This design was run with a modified .lib file in place of the original IHP SG13G2 PDK's. Gate delays, capacitances and power were changed (see the excerpt below), so these are not the results of the original IHP SG13G2. The PDK's .lef, .gds and wire RC files are unchanged.

### config.mk
export PLATFORM = ihp-sg13g2
export DESIGN_NAME = switch_conditioner
export DESIGN_NICKNAME = d
export VERILOG_FILES = /design/src/rtl/switch_pkg.sv /design/src/rtl/switch_debounce.sv /design/src/rtl/switch_conditioner.sv
export SDC_FILE = /design/constraint.sdc
export NUM_CORES = 1
export LEC_CHECK = 0
export ABC_AREA = 1
export ABC_CLOCK_PERIOD_IN_PS = 2300
export BUFFER_PORTS_ARGS = -buffer_cell sg13g2_buf_2
export CAP_MARGIN = 10
export CORE_UTILIZATION = 57
export CTS_BUF_LIST = sg13g2_buf_4
export DETAILED_ROUTE_END_ITERATION = 8
export LIB_FILES = /design/modified/sg13g2_stdcell_typ_1p20V_25C.lib
export PLACE_DENSITY = 0.79
export SLEW_MARGIN = 0
export SYNTH_ARGS = -nofsm -noshare
export SYNTH_HDL_FRONTEND = slang
export SYNTH_HIERARCHICAL = 1
export SYNTH_SLANG_ARGS = --single-unit
### constraint.sdc
create_clock -name i_Clk -period 2.3 [get_ports i_Clk]
set_clock_uncertainty 0.05 [all_clocks]
set_input_delay 0.23 -clock i_Clk [delete_from_list [all_inputs] [get_ports i_Clk]]
set_output_delay 0.23 -clock i_Clk [all_outputs]
set_load 0.02 [all_outputs]
### src/rtl/switch_pkg.sv
// Shared types and default timing constants for the push-button conditioning path.
package switch_pkg;

    typedef enum logic [1:0] {
        IDLE,
        PRESSED,
        REPEATING
    } hold_state_t;

    localparam int unsigned CLK_HZ = 25000000;

    // 10 ms debounce, 500 ms before auto-repeat, 100 ms repeat period.
    localparam int unsigned DEFAULT_DEBOUNCE_LIMIT = CLK_HZ / 100;
    localparam int unsigned DEFAULT_HOLD_LIMIT     = CLK_HZ / 2;
    localparam int unsigned DEFAULT_REPEAT_LIMIT   = CLK_HZ / 10;

    function automatic int unsigned max_u(input int unsigned a, input int unsigned b);
        return (a > b) ? a : b;
    endfunction

endpackage

### src/rtl/switch_debounce.sv
// Two-flop synchroniser plus stable-count debouncer for a raw mechanical switch.
// o_Change flags that o_Switch flips on the next clock edge.
module switch_debounce
    import switch_pkg::*;
#(
    parameter int unsigned DEBOUNCE_LIMIT = DEFAULT_DEBOUNCE_LIMIT
) (
    input  logic i_Clk,
    input  logic i_Reset,
    input  logic i_Switch,
    output logic o_Switch,
    output logic o_Change
);

    localparam int unsigned CW = $clog2(DEBOUNCE_LIMIT);
    localparam logic [CW-1:0] COUNT_LAST = CW'(DEBOUNCE_LIMIT - 1);

    logic [1:0]    sync_q;
    logic          s_sync;
    logic [CW-1:0] count_q, count_d;
    logic          switch_q;

    assign s_sync = sync_q[1];

    always_comb begin
        count_d  = '0;
        o_Change = 1'b0;
        if (s_sync != switch_q) begin
            if (count_q == COUNT_LAST) begin
                o_Change = 1'b1;
            end else begin
                count_d = count_q + CW'(1);
            end
        end
    end

    always_ff @(posedge i_Clk) begin
        if (i_Reset) begin
            sync_q   <= 2'b00;
            count_q  <= '0;
            switch_q <= 1'b0;
        end else begin
            sync_q   <= {sync_q[0], i_Switch};
            count_q  <= count_d;
            switch_q <= switch_q ^ o_Change;
        end
    end

    assign o_Switch = switch_q;

endmodule

### src/rtl/switch_conditioner.sv
// Debounced switch level with press/release pulses and hold-to-repeat pulses,
// all registered so they line up with the debounced level.
module switch_conditioner
    import switch_pkg::*;
#(
    parameter int unsigned DEBOUNCE_LIMIT = DEFAULT_DEBOUNCE_LIMIT,
    parameter int unsigned HOLD_LIMIT     = DEFAULT_HOLD_LIMIT,
    parameter int unsigned REPEAT_LIMIT   = DEFAULT_REPEAT_LIMIT
) (
    input  logic i_Clk,
    input  logic i_Reset,
    input  logic i_Switch,
    output logic o_Switch,
    output logic o_Press,
    output logic o_Release,
    output logic o_Repeat,
    output logic o_Held
);

    localparam int unsigned TW = max_u($clog2(HOLD_LIMIT), $clog2(REPEAT_LIMIT));
    localparam logic [TW-1:0] HOLD_LAST   = TW'(HOLD_LIMIT - 1);
    localparam logic [TW-1:0] REPEAT_LAST = TW'(REPEAT_LIMIT - 1);

    logic        deb_switch;
    logic        deb_change;
    logic        rise, fall;

    hold_state_t   state_q, state_d;
    logic [TW-1:0] timer_q, timer_d;
    logic          repeat_d;
    logic          press_q, release_q, repeat_q, held_q;

    switch_debounce #(
        .DEBOUNCE_LIMIT(DEBOUNCE_LIMIT)
    ) u_debounce (
        .i_Clk   (i_Clk),
        .i_Reset (i_Reset),
        .i_Switch(i_Switch),
        .o_Switch(deb_switch),
        .o_Change(deb_change)
    );

    // Acting on the pending change keeps pulses and FSM aligned with the new level.
    assign rise = deb_change & ~deb_switch;
    assign fall = deb_change & deb_switch;

    always_comb begin
        state_d  = state_q;
        timer_d  = timer_q;
        repeat_d = 1'b0;
        if (fall) begin
            state_d = IDLE;
            timer_d = '0;
        end else begin
            case (state_q)
                IDLE: begin
                    if (rise) begin
                        state_d = PRESSED;
                        timer_d = '0;
                    end
                end
                PRESSED: begin
                    if (timer_q == HOLD_LAST) begin
                        repeat_d = 1'b1;
                        state_d  = REPEATING;
                        timer_d  = '0;
                    end else begin
                        timer_d = timer_q + TW'(1);
                    end
                end
                REPEATING: begin
                    if (timer_q == REPEAT_LAST) begin
                        repeat_d = 1'b1;
                        timer_d  = '0;
                    end else begin
                        timer_d = timer_q + TW'(1);
                    end
                end
                default: begin
                    state_d = IDLE;
                    timer_d = '0;
                end
            endcase
        end
    end

    always_ff @(posedge i_Clk) begin
        if (i_Reset) begin
            state_q   <= IDLE;
            timer_q   <= '0;
            press_q   <= 1'b0;
            release_q <= 1'b0;
            repeat_q  <= 1'b0;
            held_q    <= 1'b0;
        end else begin
            state_q   <= state_d;
            timer_q   <= timer_d;
            press_q   <= rise;
            release_q <= fall;
            repeat_q  <= repeat_d;
            held_q    <= (state_d == REPEATING);
        end
    end

    assign o_Switch  = deb_switch;
    assign o_Press   = press_q;
    assign o_Release = release_q;
    assign o_Repeat  = repeat_q;
    assign o_Held    = held_q;

endmodule

### ihp-sg13g2_excerpts/config.mk
# Some lines of ihp-sg13g2/config.mk
# A value set with ?= is a default, which the design's own settings replace.
export DONT_USE_CELLS += \
sg13g2_lgcp_1 \
sg13g2_sighold \
sg13g2_slgcp_1 \
sg13g2_dfrbp_2
export CORE_MARGIN ?= 17.5
export PLACE_DENSITY ?= 0.65
export MIN_ROUTING_LAYER    ?= Metal2
export MAX_ROUTING_LAYER    ?= Metal5
### ihp-sg13g2_excerpts/tech.lef
# Some lines of ihp-sg13g2/lef/sg13g2_tech.lef
LAYER Metal1
  TYPE ROUTING ;
  DIRECTION HORIZONTAL ;
  PITCH 0.42 ;
  WIDTH 0.16 ;
END Metal1
LAYER Metal2
  TYPE ROUTING ;
  DIRECTION VERTICAL ;
  PITCH 0.48 ;
  WIDTH 0.20 ;
END Metal2
LAYER Metal3
  TYPE ROUTING ;
  DIRECTION HORIZONTAL ;
  PITCH 0.42 ;
  WIDTH 0.20 ;
END Metal3
LAYER Metal4
  TYPE ROUTING ;
  DIRECTION VERTICAL ;
  PITCH 0.48 ;
  WIDTH 0.20 ;
END Metal4
LAYER Metal5
  TYPE ROUTING ;
  DIRECTION HORIZONTAL ;
  PITCH 0.42 ;
  WIDTH 0.20 ;
END Metal5
# Some lines of ihp-sg13g2/lef/sg13g2_stdcell.lef
SITE CoreSite
  CLASS CORE ;
  SIZE 0.48 BY 3.78 ;
END CoreSite
### ihp-sg13g2_excerpts/setRC.tcl
# Some lines of ihp-sg13g2/setRC.tcl
# kohm/um and pF/um, for estimates until the routed wires are extracted.
set_layer_rc -layer Metal2 -resistance 2.53519E-03 -capacitance 1.69121E-04
set_layer_rc -layer Metal3 -resistance 1.54329E-03 -capacitance 1.82832E-04
set_layer_rc -layer Metal4 -resistance 6.31424E-04 -capacitance 1.66454E-04
set_layer_rc -layer Metal5 -resistance 6.84051E-04 -capacitance 8.57431E-05
set_wire_rc -signal -resistance 2.07259E-03 -capacitance 1.73072E-04
set_wire_rc -clock -resistance 2.48603E-03 -capacitance 1.44812E-04
### ihp-sg13g2_excerpts/modified/cells.lib
/* modified .lib (not the original values) */
/* Excerpt of the modified library that the flow read. Cells: for some kinds of gate, the type with
   the most instances after synthesis of the first run. Some cells of the worst setup path after
   synthesis of the first run are included. Delay tables are given for some arcs of that path, cut
   to the rows and columns near its slews and loads. Where several tables fit an arc's edges, the
   slowest sets its delay; tables that set no delay on this path are left out. The other tables are
   samples, cut to their first index points. Everything else is left out. */
/* /design/modified/sg13g2_stdcell_typ_1p20V_25C.lib (modified) */
library (sg13g2_stdcell_typ_1p20V_25C) {
  delay_model : table_lookup;
  capacitive_load_unit (1,pf);
  leakage_power_unit : "1pW";
  time_unit : "1ns";
  voltage_unit : "1V";
  nom_voltage : 1.2;
  power_lut_template (POWER_7x7ds1) {
    variable_1 : input_transition_time;
    variable_2 : total_output_net_capacitance;
  }
  lu_table_template (TIMING_DELAY_7x7ds1) {
    variable_1 : input_net_transition;
    variable_2 : total_output_net_capacitance;
  }
  power_lut_template (passive_POWER_7x1ds1) {
    variable_1 : input_transition_time;
  }
  cell (sg13g2_a21oi_1) {
    area : 9.072;
    cell_leakage_power : 149.965;
    pin (Y) {
      direction : "output";
      function : "!((A1*A2)+B1)";
      max_capacitance : 0.3;
      timing () {
        related_pin : "A1";
        timing_sense : negative_unate;
        timing_type : combinational;
        cell_rise (TIMING_DELAY_7x7ds1) {
          index_1 ("0.0186, 0.0966, 0.174");
          index_2 ("0.001, 0.0234, 0.039");
          values ( \
            "0.0469102, 0.178703, 0.268736", \
            "0.0726478, 0.211162, 0.301619", \
            "0.0867366, 0.238452, 0.33006" \
          );
        }
      }
    }
    pin (A1) {
      direction : "input";
      capacitance : 0.00397837;
    }
    pin (A2) {
      direction : "input";
      capacitance : 0.00402533;
    }
    pin (B1) {
      direction : "input";
      capacitance : 0.00379934;
    }
  }
  cell (sg13g2_buf_8) {
    area : 23.5872;
    cell_leakage_power : 1108.3;
    pin (X) {
      direction : "output";
      function : "A";
      max_capacitance : 2.4;
      timing () {
        related_pin : "A";
        timing_sense : positive_unate;
        timing_type : combinational;
        cell_rise (TIMING_DELAY_7x7ds1) {
          index_1 ("0.0186, 0.0966, 0.174");
          index_2 ("0.001, 0.1872");
          values ( \
            "0.100567, 0.23168", \
            "0.168621, 0.301851", \
            "0.212897, 0.349661" \
          );
        }
      }
    }
    pin (A) {
      direction : "input";
      capacitance : 0.00907973;
    }
  }
  cell (sg13g2_dfrbpq_1) {
    area : 48.9888;
    cell_leakage_power : 755.564;
    pin (Q) {
      direction : "output";
      function : "IQ";
      max_capacitance : 0.3;
      timing () {
        related_pin : "CLK";
        timing_sense : non_unate;
        timing_type : rising_edge;
        cell_rise (TIMING_DELAY_7x7ds1) {
          index_1 ("0.0186, 0.0966");
          index_2 ("0.001, 0.0234");
          values ( \
            "0.225089, 0.319041", \
            "0.279192, 0.373971" \
          );
        }
      }
    }
    pin (CLK) {
      direction : "input";
      capacitance : 0.00279738;
      internal_power () {
        rise_power (passive_POWER_7x1ds1) {
          index_1 ("0.0186, 0.0966");
          values ( \
            "0.00850604, 0.00820859" \
          );
        }
      }
    }
    pin (D) {
      direction : "input";
      capacitance : 0.00143382;
    }
    pin (RESET_B) {
      direction : "input";
      capacitance : 0.00513753;
    }
    ff (IQ,IQN) {
      clear : "RESET_B'";
      clocked_on : "CLK";
      next_state : "D";
    }
  }
  cell (sg13g2_inv_1) {
    area : 5.4432;
    cell_leakage_power : 59.853;
    pin (Y) {
      direction : "output";
      function : "!(A)";
      max_capacitance : 0.3;
      internal_power () {
        related_pin : "A";
        rise_power (POWER_7x7ds1) {
          index_1 ("0.0186, 0.0966");
          index_2 ("0.001, 0.0234");
          values ( \
            "0.000926206, 0.00119104", \
            "0.000925931, 0.00104362" \
          );
        }
      }
    }
    pin (A) {
      direction : "input";
      capacitance : 0.00278143;
    }
  }
  cell (sg13g2_inv_2) {
    area : 7.2576;
    pin (Y) {
      direction : "output";
      function : "!(A)";
      max_capacitance : 0.6;
      timing () {
        related_pin : "A";
        timing_sense : negative_unate;
        timing_type : combinational;
        cell_rise (TIMING_DELAY_7x7ds1) {
          index_1 ("0.0186, 0.0966, 0.174");
          index_2 ("0.001, 0.0468, 0.078");
          values ( \
            "0.0214582, 0.101163, 0.153059", \
            "0.0403962, 0.152059, 0.206036", \
            "0.0495918, 0.192126, 0.252581" \
          );
        }
      }
    }
    pin (A) {
      direction : "input";
      capacitance : 0.00550463;
    }
  }
  cell (sg13g2_nand2_1) {
    area : 7.2576;
    cell_leakage_power : 103.182;
    pin (Y) {
      direction : "output";
      function : "!(A*B)";
      max_capacitance : 0.3;
      internal_power () {
        related_pin : "B";
        rise_power (POWER_7x7ds1) {
          index_1 ("0.0186, 0.0966");
          index_2 ("0.001, 0.0234, 0.039");
          values ( \
            "0.00180306, 0.00193944, 0.00191662", \
            "0.00166205, 0.00181361, 0.00181841" \
          );
        }
      }
    }
    pin (A) {
      direction : "input";
      capacitance : 0.00427118;
    }
    pin (B) {
      direction : "input";
      capacitance : 0.00440762;
    }
  }
  cell (sg13g2_nand4_1) {
    area : 10.8864;
    pin (Y) {
      direction : "output";
      function : "!(A*B*C*D)";
      max_capacitance : 0.3;
      timing () {
        related_pin : "B";
        timing_sense : negative_unate;
        timing_type : combinational;
        cell_fall (TIMING_DELAY_7x7ds1) {
          index_1 ("0.0186, 0.0966");
          index_2 ("0.001, 0.0234, 0.039");
          values ( \
            "0.0712232, 0.249198, 0.371532", \
            "0.0971045, 0.281225, 0.404159" \
          );
        }
      }
    }
    pin (A) {
      direction : "input";
      capacitance : 0.00424912;
    }
    pin (B) {
      direction : "input";
      capacitance : 0.0044553;
    }
    pin (C) {
      direction : "input";
      capacitance : 0.00448302;
    }
    pin (D) {
      direction : "input";
      capacitance : 0.00443902;
    }
  }
  cell (sg13g2_nor2_1) {
    area : 7.2576;
    cell_leakage_power : 116.922;
    pin (Y) {
      direction : "output";
      function : "!(A+B)";
      max_capacitance : 0.3;
    }
    pin (A) {
      direction : "input";
      capacitance : 0.00422655;
    }
    pin (B) {
      direction : "input";
      capacitance : 0.00405749;
    }
  }
  cell (sg13g2_nor2b_1) {
    area : 9.072;
    pin (Y) {
      direction : "output";
      function : "!(A+!B_N)";
      max_capacitance : 0.3;
      timing () {
        related_pin : "A";
        timing_sense : negative_unate;
        timing_type : combinational;
        cell_rise (TIMING_DELAY_7x7ds1) {
          index_1 ("0.0186, 0.0966, 0.174");
          index_2 ("0.001, 0.0234");
          values ( \
            "0.0646393, 0.307601", \
            "0.106605, 0.372149", \
            "0.129228, 0.433348" \
          );
        }
      }
    }
    pin (A) {
      direction : "input";
      capacitance : 0.00406364;
    }
    pin (B_N) {
      direction : "input";
      capacitance : 0.00314964;
    }
  }
  cell (sg13g2_o21ai_1) {
    area : 9.072;
    cell_leakage_power : 124.107;
    pin (Y) {
      direction : "output";
      function : "!((A1+A2)*B1)";
      max_capacitance : 0.3;
      timing () {
        related_pin : "A1";
        timing_sense : negative_unate;
        timing_type : combinational;
        cell_rise (TIMING_DELAY_7x7ds1) {
          index_1 ("0.0186, 0.0966");
          index_2 ("0.001, 0.0234");
          values ( \
            "0.129673, 0.433836", \
            "0.184976, 0.496702" \
          );
        }
      }
    }
    pin (A1) {
      direction : "input";
      capacitance : 0.00414701;
    }
    pin (A2) {
      direction : "input";
      capacitance : 0.00410894;
    }
    pin (B1) {
      direction : "input";
      capacitance : 0.00394784;
    }
  }
  cell (sg13g2_or4_1) {
    area : 14.5152;
    cell_leakage_power : 165.065;
    pin (X) {
      direction : "output";
      function : "(A+B+C+D)";
      max_capacitance : 0.3;
      timing () {
        related_pin : "D";
        timing_sense : positive_unate;
        timing_type : combinational;
        cell_fall (TIMING_DELAY_7x7ds1) {
          index_1 ("0.0186, 0.0966");
          index_2 ("0.001, 0.0234");
          values ( \
            "0.142124, 0.229713", \
            "0.168242, 0.256189" \
          );
        }
      }
    }
    pin (A) {
      direction : "input";
      capacitance : 0.00359711;
    }
    pin (B) {
      direction : "input";
      capacitance : 0.00347104;
    }
    pin (C) {
      direction : "input";
      capacitance : 0.0034255;
    }
    pin (D) {
      direction : "input";
      capacitance : 0.00331138;
    }
  }
  cell (sg13g2_tiehi) {
    area : 7.2576;
    cell_leakage_power : 62.7114;
    pin (L_HI) {
      direction : "output";
      function : "1";
    }
  }
  cell (sg13g2_xnor2_1) {
    area : 14.5152;
    cell_leakage_power : 262.935;
    pin (Y) {
      direction : "output";
      function : "!(A^B)";
      max_capacitance : 0.3;
    }
    pin (A) {
      direction : "input";
      capacitance : 0.00747698;
    }
    pin (B) {
      direction : "input";
      capacitance : 0.00676745;
    }
  }
  cell (sg13g2_xor2_1) {
    area : 14.5152;
    pin (X) {
      direction : "output";
      function : "(A^B)";
      max_capacitance : 0.3;
      timing () {
        related_pin : "B";
        timing_sense : positive_unate;
        timing_type : combinational;
        when : "!A";
        cell_fall (TIMING_DELAY_7x7ds1) {
          index_1 ("0.0186, 0.0966");
          index_2 ("0.001, 0.0234, 0.039");
          values ( \
            "0.115779, 0.202883, 0.253206", \
            "0.160415, 0.249584, 0.300337" \
          );
        }
      }
    }
    pin (A) {
      direction : "input";
      capacitance : 0.00764121;
    }
    pin (B) {
      direction : "input";
      capacitance : 0.00683036;
    }
  }
}
# results with the modified .lib
Cells and area after synthesis of the first run, for the excerpt's cell types
{ "synth_cell_usage": {"columns": ["cell_type", "count", "total_area_um2"], "rows": [
  ["inv_1", 84, 457.2],
  ["nand2_1", 58, 420.9],
  ["dfrbpq_1", 50, 2449.4],
  ["a21oi_1", 30, 272.2],
  ["nand4_1", 22, 239.5],
  ["inv_2", 15, 108.9],
  ["nor2_1", 8, 58.1],
  ["o21ai_1", 5, 45.4],
  ["buf_8", 4, 94.3],
  ["or4_1", 2, 29.0],
  ["xnor2_1", 2, 29.0],
  ["nor2b_1", 2, 18.1],
  ["tiehi", 2, 14.5],
  ["xor2_1", 1, 14.5],
  ["types not in the excerpt (13)", 71, 727.5],
  ["all cells", 356, 4978.7]
]} }

Cell delays on the worst setup path before layout of the first run
Ideal clock, no wire load.
{ "synth_path_start": {"path_kind": "register to register", "launch_clk_at_ns": 0.0000} }
{ "synth_path_arcs": {"columns": ["cell_type", "arc", "edges", "input_slew_ns", "load_pF", "arc_delay_ns", "out_arrival_ns"], "rows": [
  ["dfrbpq_1", "CLK to Q", "rise to rise", 0.0000, 0.0169, 0.2786, 0.2786],
  ["nand2_1", "A to Y", "rise to fall", 0.1124, 0.0027, 0.0646, 0.3432],
  ["inv_1", "A to Y", "fall to rise", 0.0456, 0.0138, 0.0824, 0.4256],
  ["nand4_1", "B to Y", "rise to fall", 0.0810, 0.0032, 0.1096, 0.5352],
  ["or4_1", "D to X", "fall to fall", 0.0795, 0.0069, 0.1858, 0.7211],
  ["inv_1", "A to Y", "fall to rise", 0.0556, 0.0131, 0.0844, 0.8055],
  ["nand2b_1", "B to Y", "rise to fall", 0.0795, 0.0027, 0.0641, 0.8696],
  ["inv_1", "A to Y", "fall to rise", 0.0372, 0.0178, 0.0931, 0.9626],
  ["nand2b_1", "B to Y", "rise to fall", 0.0977, 0.0054, 0.0824, 1.0451],
  ["inv_2", "A to Y", "fall to rise", 0.0531, 0.0123, 0.0530, 1.0981],
  ["nor2_2", "B to Y", "rise to fall", 0.0460, 0.0373, 0.1438, 1.2419],
  ["inv_2", "A to Y", "fall to rise", 0.1275, 0.0138, 0.0789, 1.3207],
  ["buf_8", "A to X", "rise to rise", 0.0645, 0.0564, 0.1800, 1.5007],
  ["nand3_1", "C to Y", "rise to fall", 0.0771, 0.0067, 0.1121, 1.6128],
  ["xor2_1", "B to X", "fall to fall", 0.0915, 0.0040, 0.1692, 1.7820],
  ["nor2b_1", "A to Y", "fall to rise", 0.0818, 0.0014, 0.1036, 1.8856]
]} }
{ "synth_capture": {"arrival_ns": 1.8856, "required_ns": 2.0548, "setup_slack_ns": 0.1692} }

# results with the modified .lib
==> results_dict.tcl, run 1 <==
set metrics [dict create \
    outcome "finished clean" \
    holdWs_ns 0.03407 \
    final_max_slew_viol_count 0 \
    taps 0 \
    place_congestion 0.4374 \
    clk_pin_slew_ns 0.09 \
    clock_sinks 50 \
    reg2reg_from "u_debounce/count_q[6]$_SDFF_PP0_" \
    post_drt_wl_per_cell_um 16.69 \
    end_kind "flip-flop" \
    syn_avg_cell_area_um2 13.99 \
    via_per_inst 5.150 \
    synth-xor-area-share_pct 0.8746 \
    cts_tree "done" \
    first_pass_iters 4 \
    first_global_vias 2246 \
    n_antenna_cell 0 \
    stdcell_count 454 \
    setup_viol 0 \
    yosys.area_share.simple_pct 27.48 \
    drive_above_1_share_pct 15.86 \
    antenna_found_initial 0 \
    dp_cells 424 \
    worst-r2r-setup-slack_ns 0.12 \
    final_cell_mix "inv_1 (85), nand2_1 (57), tiehi (50), dfrbpq_1 (37), nand3_1 (33)" \
    chipHeight_um 128.5 \
    crit_start "u_debounce/count_q[6]$_SDFF_PP0_" \
    cts_inserted_buffers 9 \
    leakage_nw 216.8 \
    clkLatencyLatePin_ns 0.47 \
    timing.slew.headroom_pct 86.40 \
    areaGrowthSynthToFinish_pct 17.09 \
    critPathCapture "timer_q[10]$_SDFFE_PP0P_" \
    synthCells 356 \
    drt-metal2-wl_um 4423 \
    synth_cell_types 27 \
    initial_core_util_pct 58.93 \
    synth_comb_area_leader "simple AND/OR/NAND/NOR gates" \
    period_share_pct 94.72 \
    ys_warn_count 4 \
    hold_path_class "input port to flip-flop" \
    wl_metal4_um 321 \
    synth_compound_area_share_pct 8.053 \
    grt_first_pass_wirelength_um 12360 \
    worst_slew_pin_slew_ns 0.3410 \
    fin_nets 453 \
    grt_setup_unrepaired "yes" \
    cts.htree.levels 3 \
    critPathMaxFanout 6 \
    ant_nets 0 \
    max-vdd-ir-drop_v 0.001948 \
    min_period_ns 2.179 \
    fillerInstances 440 \
    wl_metal3_um 2834 \
    dpl.hpwl_um 5744 \
    cp_data_arrival_time_ns 2.41 \
    drv_cap 0 \
    dieArea_um2 16500 \
    max_freq_mhz 459.0 \
    ys_ff_latch 50 \
    cts.path.max_buffers 2 \
    seq_area_frac_synth_pct 49.20 \
    ios 8 \
    crit_type "flip-flop to flip-flop" \
    die_w_um 128.5 \
    drcViolationCount 0 \
    io_buffer_count 7 \
    grtUsageTotal_pct 6.632 \
    design.core.area_um2 8448 \
    syn_area_um2 4979 \
    synthMuxAreaShare_pct 0 \
    grt-ovfl-total 0 \
    wl_um 7579 \
    final_common_cell "inv_1" \
    crit_path_start_kind "flip-flop" \
    placed_area_um2 5425 \
    p_per_area_nw_per_um2 212.4 \
    rr_endpoint "timer_q[10]$_SDFFE_PP0P_" \
    grt_max_degree 9 \
    hold_violations 0 \
    required_ns 2.53 \
    r2r.worst_path.cells 15 \
    vias 2338 \
    drt-initial-drc-count 122 \
    final_util_pct 69.01 \
    total_power_w 0.001238 \
    drv_fanout 0 \
    cts-root-buf "buf_4" \
    design_area_um2 5830 \
    num_rows 24 \
]
==> how the worst min path moves through the flow <==
stage / slack [ns] / from / to / depth (start not counted)
after CTS: 0.01 / i_Reset / o_Release$_SDFF_PP0_ / 4
after global placement: 0.29 / u_debounce/sync_q[0]$_SDFF_PP0_ / u_debounce/sync_q[1]$_SDFF_PP0_ / 2
after floorplan: 0.28 / i_Switch / u_debounce/sync_q[0]$_SDFF_PP0_ / 2
after detailed placement: 0.31 / u_debounce/sync_q[0]$_SDFF_PP0_ / u_debounce/sync_q[1]$_SDFF_PP0_ / 2
after global routing: 0.01 / i_Reset / o_Release$_SDFF_PP0_ / 4
final: 0.03 / i_Reset / o_Release$_SDFF_PP0_ / 4
==> metal layers <==
layer / share of wire [%] / global-route usage (%) / vias to the layer above
Metal5: 0 / 0 / -
Metal4: 4.2 / 0.2020 / 0
Metal3: 37 / 8.832 / 61
Metal1: - / - / 1301
Metal2: 58 / 18.73 / 976
==> state kept, by name, summed over array words and instances, names as in the netlist <==
register,count
o_Press,1
o_Release,1
o_Repeat,1
state_q,2
timer_q,24
u_debounce/count_q,18
u_debounce/o_Switch,1
u_debounce/sync_q,2
==> worst max-delay path, stage by stage (launching register included) <==
cell	delay [ns]
dfrbpq_2	0.34
inv_4	0.05
nand2_2	0.03
inv_2	0.03
nand4_1	0.04
or4_1	0.11
inv_2	0.04
nand2b_1	0.06
inv_4	0.05
nand2b_1	0.05
inv_2	0.05
nor2_2	0.31
buf_8	0.30
a21oi_2	0.05
a21oi_2	0.17
nor2b_1	0.26
==> metrics by stage <==
stage	setup WS [ns]	TNS, ns
2_1_floorplan	0.1692	0
3_3_place_gp	0.09091	0
3_5_place_dp	-0.008591	-0.01083
4_1_cts	0.01107	0
5_1_grt	-0.05591	-0.2789
6_report	0.1214	0
==> power by group <==
group | switching [W] | internal (W)
Clock | 0.000189 | 0.000128
Sequential | 0.000000830 | 0.000893
Combinational | 0.0000222 | 0.00000487
==> layout make-up <==
class,count,area (µm²),share of cell area [%]
inverters,102,618.7,10.61
flip-flops and latches,50,2473,42.42
multi-input cells,197,1831,31.40
clock inverters,6,32.66,0.5602
clock buffers,9,130.6,2.241
repair buffers,40,381.0,6.536
tie cells,50,362.9,6.225
==> cells in the mapped netlist <==
cell / count / area (µm²)
inv_2: 15 / 108.9
nand2_2: 5 / 54.43
nand2_1: 58 / 420.9
xnor2_1: 2 / 29.03
xor2_1: 1 / 14.52
a22oi_1: 1 / 10.85
nor2b_1: 2 / 18.14
nand2b_1: 9 / 81.65
nor2_1: 8 / 58.06
nand3_1: 33 / 299.4
nor2_2: 2 / 21.77
o21ai_1: 5 / 45.36
dfrbpq_1: 50 / 2449
a21oi_2: 2 / 29.03
or3_1: 2 / 25.40
a221oi_1: 3 / 43.55
nor3_1: 3 / 27.22
or4_1: 2 / 29.03
buf_2: 1 / 9.072
nand3b_1: 6 / 76.20
inv_4: 3 / 32.66
nor3_2: 1 / 16.33
inv_1: 84 / 457.2
buf_8: 4 / 94.35
a21oi_1: 30 / 272.2
tiehi: 2 / 14.52
nand4_1: 22 / 239.5
==> what timing repair did <==
action,in CTS,in global routing
setup buffers,0,14
pin swaps,0,10
cloned,0,0
endpoints found under the hold margin,1,0
hold buffers,1,0
endpoints found under the setup margin,3,23
resized for setup,2,31
==> logic make-up (layout without fill, tap and decap cells) <==
family,after synthesis,after routing
flip-flops,50,50
AO/OA/AOI/OAI,41,41
AND/OR/NAND/NOR,153,153
XOR/XNOR,3,3
buffers and inverters,107,157
other,2,50
(Power assumes the default switching activity.)
==> inputs of run 2 (changes only) <==
--- a/config.mk
+++ b/config.mk
@@ -9,6 +9,7 @@
 export ABC_CLOCK_PERIOD_IN_PS = 2300
 export BUFFER_PORTS_ARGS = -buffer_cell sg13g2_buf_2
 export CAP_MARGIN = 10
+export CORE_MARGIN = 20
 export CORE_UTILIZATION = 57
 export CTS_BUF_LIST = sg13g2_buf_4
 export DETAILED_ROUTE_END_ITERATION = 8
# results with the modified .lib
==> run 2 against run 1 <==
Against the previous run:
- worst hold slack better by 0.023 ns
- non-clock buffer count stayed put
- sequential share of layout area is 0.11 points higher
- final cell count stayed put
- worst setup slack worse by 0.026 ns
- sequential cell count stayed put
- sequential power hardly changed
- final area is 0.40% lower
- critical endpoint is now u_debounce/count_q[15]$_SDFF_PP0_
==> results_dict.tcl, run 2 (synthesis gave the netlist of run 1 again) <==
set metrics [dict create \
    outcome "finished clean" \
    grtUsageTotal_pct 6.277 \
    largest_reg_flops 24 \
    crit_path_start_kind "flip-flop" \
    place_congestion 0.4531 \
    setup_viol 0 \
    fin_ws_ns 0.09547 \
    hold_violations 0 \
    max-vdd-ir-drop_v 0.005040 \
    drcViolationCount 0 \
    wl_metal4_um 366 \
    grt_max_degree 9 \
    ant_nets 0 \
    cts_inserted_buffers 9 \
    design.core.area_um2 8448 \
    reg_top3 "timer_q (24), u_debounce/count_q (18)" \
    cts-root-buf "buf_4" \
    n_antenna_cell 0 \
    drive_above_1_share_pct 14.98 \
    critPathMaxFanout 3 \
    initial_core_util_pct 58.93 \
    multiInputGateArea_um2 1820 \
    post_drt_wl_per_cell_um 17.10 \
    timing.slew.headroom_pct 85.73 \
    num_rows 24 \
    io_buffer_count 7 \
    clock_sinks 50 \
    final_common_cell "inv_1" \
    cp_data_arrival_time_ns 2.42 \
    fillerInstances 443 \
    max_freq_mhz 453.6 \
    holdWs_ns 0.05686 \
    drv_cap 0 \
    cts_tree "done" \
    clk_pin_slew_ns 0.10 \
    drv_fanout 0 \
    crit_type "flip-flop to flip-flop" \
    dp_cells 429 \
    antenna_found_initial 0 \
    final_max_slew_viol_count 0 \
    dieArea_um2 17810 \
    drt-metal2-wl_um 4426 \
    areaGrowthSynthToFinish_pct 16.62 \
    hold_path_class "input port to flip-flop" \
    first_pass_iters 4 \
    grt-ovfl-total 0 \
    wl_metal3_um 2946 \
    dpl.hpwl_um 5965 \
    worst_slew_pin_slew_ns 0.3577 \
    p_per_area_nw_per_um2 213.6 \
    via_per_inst 5.399 \
    fin_tns_setup_ns 0 \
    seq_area_um2 2469 \
    drt-initial-drc-count 156 \
    leakage_nw 218.1 \
    final_cell_mix "inv_1 (85), nand2_1 (57), tiehi (50), dfrbpq_1 (39), nand3_1 (33)" \
    grt_setup_unrepaired "yes" \
    grt_first_pass_wirelength_um 12770 \
    ios 8 \
    pre_cts_slack_ns 0.05662 \
    stdcell_count 454 \
    end_kind "flip-flop" \
    largest-register "timer_q" \
    clkLatencyLatePin_ns 0.46 \
    min_period_ns 2.205 \
    required_ns 2.52 \
    fin_nets 453 \
    taps 0 \
    cts.htree.levels 3 \
    chipHeight_um 133.5 \
    total_power_w 0.001240 \
    cts.path.max_buffers 2 \
    first_global_vias 2282 \
    vias 2451 \
    die_w_um 133.5 \
    period_share_pct 95.85 \
    wl_um 7764 \
]
[run 2: repair_timing]
| item | in CTS | in global routing |
|---|---|---|
| resized for setup | 1 | 28 |
| hold buffers | 1 | 0 |
| setup buffers | 0 | 9 |
| pin swaps | 0 | 6 |
| hold endpoints to repair | 1 | 0 |
| setup endpoints to repair | 1 | 25 |
[run 2: worst max-delay path, stage by stage, from the launching register on]
cell      delay [ns]
dfrbpq_2        0.33
buf_8           0.15
nand2_2         0.08
inv_4           0.04
nand4_1         0.21
inv_2           0.08
nand4_1         0.18
inv_2           0.09
nand4_1         0.18
inv_2           0.08
nand4_1         0.16
inv_2           0.10
nand2_2         0.09
inv_2           0.06
nand2b_1        0.06
a21oi_1         0.08
[run 2: power by group]
part	switching, W	internal (W)	total [W]
Sequential	0.000000763	0.000893	0.000893
Clock	0.000190	0.000128	0.000318
Combinational	0.0000226	0.00000621	0.0000288
Total	0.000213	0.00103	0.00124
[run 2: path summary, 6_finish.rpt]
kind                               startpoint                                 to  slack (ns)  cells after the start
max reg2reg  u_debounce/count_q[0]$_SDFF_PP0_  u_debounce/count_q[15]$_SDFF_PP0_         0.1                     15
max          u_debounce/count_q[0]$_SDFF_PP0_  u_debounce/count_q[15]$_SDFF_PP0_         0.1                     15
min                                   i_Reset               o_Release$_SDFF_PP0_        0.06                      4
min reg2reg   u_debounce/sync_q[0]$_SDFF_PP0_    u_debounce/sync_q[1]$_SDFF_PP0_        0.36                      2
[run 2: final cells by class]
cell class / count / share of cell area, %
clock buffer: 9 / 2.250
sequential: 50 / 42.53
clock inverter: 6 / 0.5625
tie: 50 / 6.250
timing repair buffer: 40 / 6.406
inverter: 102 / 10.66
multi-input combinational: 197 / 31.34
[run 2: metrics by stage]
step | cell area, µm² | utilization, %
floorplan | 5327 | -
global placement | 5470 | 64.76
detailed placement | 5470 | 64.76
CTS | 5652 | 66.90
global route | 5806 | 68.73
finish | 5806 | 68.73
[run 2: layer usage]
metal   track usage (%)  share of wire (%)
Metal4                0                4.7
Metal3            8.657                 38
Metal2            17.66                 57
Metal5                0               0.32
==> inputs of run 3 (changes only) <==
--- a/config.mk
+++ b/config.mk
@@ -9,7 +9,7 @@
 export ABC_CLOCK_PERIOD_IN_PS = 2300
 export BUFFER_PORTS_ARGS = -buffer_cell sg13g2_buf_2
 export CAP_MARGIN = 10
-export CORE_MARGIN = 20
+export CORE_MARGIN = 24
 export CORE_UTILIZATION = 57
 export CTS_BUF_LIST = sg13g2_buf_4
 export DETAILED_ROUTE_END_ITERATION = 8
# results with the modified .lib
==> run 3 against run 2 <==
Against the previous run:
- die area is 12% higher
- final area is 0.50% higher
- global-route usage is 0.81 points lower
- critical endpoint unchanged
- largest cell class unchanged
==> results_dict.tcl, run 3 (synthesis gave the netlist of run 1 again) <==
set metrics [dict create \
    largest-register "timer_q" \
    end_kind "flip-flop" \
    antenna_found_initial 0 \
    multiInputGateArea_um2 1829 \
    cp_slowest_cell "dfrbpq_1" \
    crit_path_start_kind "flip-flop" \
    setup_viol 0 \
    first_pass_iters 4 \
    worst_slew_pin_slew_ns 0.2749 \
    required_ns 2.54 \
    via_per_inst 5.214 \
    design_area_um2 5835 \
    num_rows 24 \
    drt-initial-drc-count 193 \
    design.core.area_um2 8448 \
    critPathMaxFanout 3 \
    drcViolationCount 0 \
    hold_path_class "input port to flip-flop" \
    grt_setup_unrepaired "yes" \
    outcome "finished clean" \
    clock_sinks 50 \
    final_util_pct 69.07 \
    placed_area_um2 5463 \
    taps 0 \
    clkLatencyLatePin_ns 0.47 \
    seq_area_um2 2466 \
    ios 8 \
    final_common_cell "inv_1" \
    max_freq_mhz 454.2 \
    period_share_pct 95.73 \
    cts.path.max_buffers 2 \
    fin_tns_setup_ns 0 \
    drive_above_1_share_pct 15.15 \
    min_period_ns 2.202 \
    wl_um 7729 \
    place_congestion 0.4531 \
    drv_fanout 0 \
    final_cell_mix "inv_1 (84), nand2_1 (57), tiehi (50), dfrbpq_1 (41)" \
    cts_tree "done" \
    worst_path_most_repeated_cell "inv_2" \
    critical-path-max-stage-delay_ns 0.31 \
    initial_core_util_pct 58.93 \
    drv_cap 0 \
    cts.htree.levels 3 \
    grtUsageTotal_pct 5.463 \
    areaGrowthSynthToFinish_pct 17.20 \
    grt-ovfl-total 0 \
    fin_nets 461 \
    cp_num_buf_inv 7 \
    ant_nets 0 \
    post_drt_wl_per_cell_um 16.73 \
    p_per_area_nw_per_um2 211.9 \
    largest_reg_flops 24 \
    n_antenna_cell 0 \
    cp_top_family "simple AND/OR/NAND/NOR gates" \
    dpl.hpwl_um 5856 \
    cts_inserted_buffers 9 \
    cts-root-buf "buf_4" \
    fin_ws_ns 0.09815 \
    fillerInstances 423 \
    cp_data_arrival_time_ns 2.44 \
    grt_max_degree 9 \
    chipHeight_um 141.5 \
    vias 2409 \
    max-vdd-ir-drop_v 0.002087 \
    io_buffer_count 7 \
    dieArea_um2 20010 \
    reg_top3 "timer_q (24), u_debounce/count_q (18)" \
    die_w_um 141.5 \
    crit_type "flip-flop to flip-flop" \
    clk_pin_slew_ns 0.09 \
    pre_cts_slack_ns 0.06449 \
    final_max_slew_viol_count 0 \
    first_global_vias 2237 \
    timing.slew.headroom_pct 89.04 \
    path_cells "buf_2 -> nand2_2 -> inv_4 -> nand4_1 -> inv_2 -> nand4_1 -> inv_2 -> nand4_1 -> inv_2 -> nand4_1 -> inv_2 -> nand2_2 -> inv_2 -> nand2b_1 -> a21oi_1" \
    hold_violations 0 \
    grt_first_pass_wirelength_um 12320 \
    leakage_nw 218.6 \
]
==> run 3: metrics by stage <==
stage                      power, W  instances  hold WS [ns]
after floorplan           0.0009363        404        0.2841
after global placement    0.0009420        428        0.2921
after detailed placement  0.0009425        428        0.2998
after CTS                  0.001246        444       0.01231
after global routing       0.001290        462      0.003252
final                      0.001237        462       0.03327
==> run 3: final timing paths <==
| check | startpoint | to | slack (ns) | cells past startpoint |
|---|---|---|---|---|
| worst min-delay path | i_Reset | o_Press$_SDFF_PP0_ | 0.03 | 4 |
| worst min register to register | u_debounce/sync_q[0]$_SDFF_PP0_ | u_debounce/sync_q[1]$_SDFF_PP0_ | 0.34 | 2 |
| worst max register to register | u_debounce/count_q[0]$_SDFF_PP0_ | u_debounce/count_q[15]$_SDFF_PP0_ | 0.1 | 15 |
| worst max-delay path | u_debounce/count_q[0]$_SDFF_PP0_ | u_debounce/count_q[15]$_SDFF_PP0_ | 0.1 | 15 |
==> run 3: timing repair <==
action | CTS | global route
hold buffers | 1 | 0
endpoints found under the setup margin | 0 | 25
endpoints found under the hold margin | 1 | 0
resized for setup | 0 | 27
setup buffers | 0 | 18
==> run 3: routing by layer <==
metal	vias up	track usage (%)	wire (µm)	share of wire (%)
Metal5	-	0	24	0.31
Metal4	2	0	458	5.9
Metal3	89	7.607	2856	37
Metal2	999	15.16	4390	57
Metal1	1319	-	-	-
==> run 3: worst register-to-register path, stage delays in order (launching register included) <==
cell and delay [ns]:
dfrbpq_1 0.31, buf_2 0.18, nand2_2 0.09, inv_4 0.05
nand4_1 0.19, inv_2 0.09, nand4_1 0.15, inv_2 0.09
nand4_1 0.22, inv_2 0.09, nand4_1 0.15, inv_2 0.09
nand2_2 0.08, inv_2 0.06, nand2b_1 0.07, a21oi_1 0.07
==> run 3: where the power goes <==
group	internal, W	switching, W
clock network	0.000128	0.000187
registers	0.000893	0.000000677
logic	0.00000569	0.0000224
==> run 3: layout make-up <==
type | count | area share (%)
repair buffers | 48 | 6.810
tie cells | 50 | 6.219
inverters | 102 | 10.57
clock buffers | 9 | 2.239
multi-input cells | 197 | 31.34
clock inverters | 6 | 0.5597
flip-flops and latches | 50 | 42.26
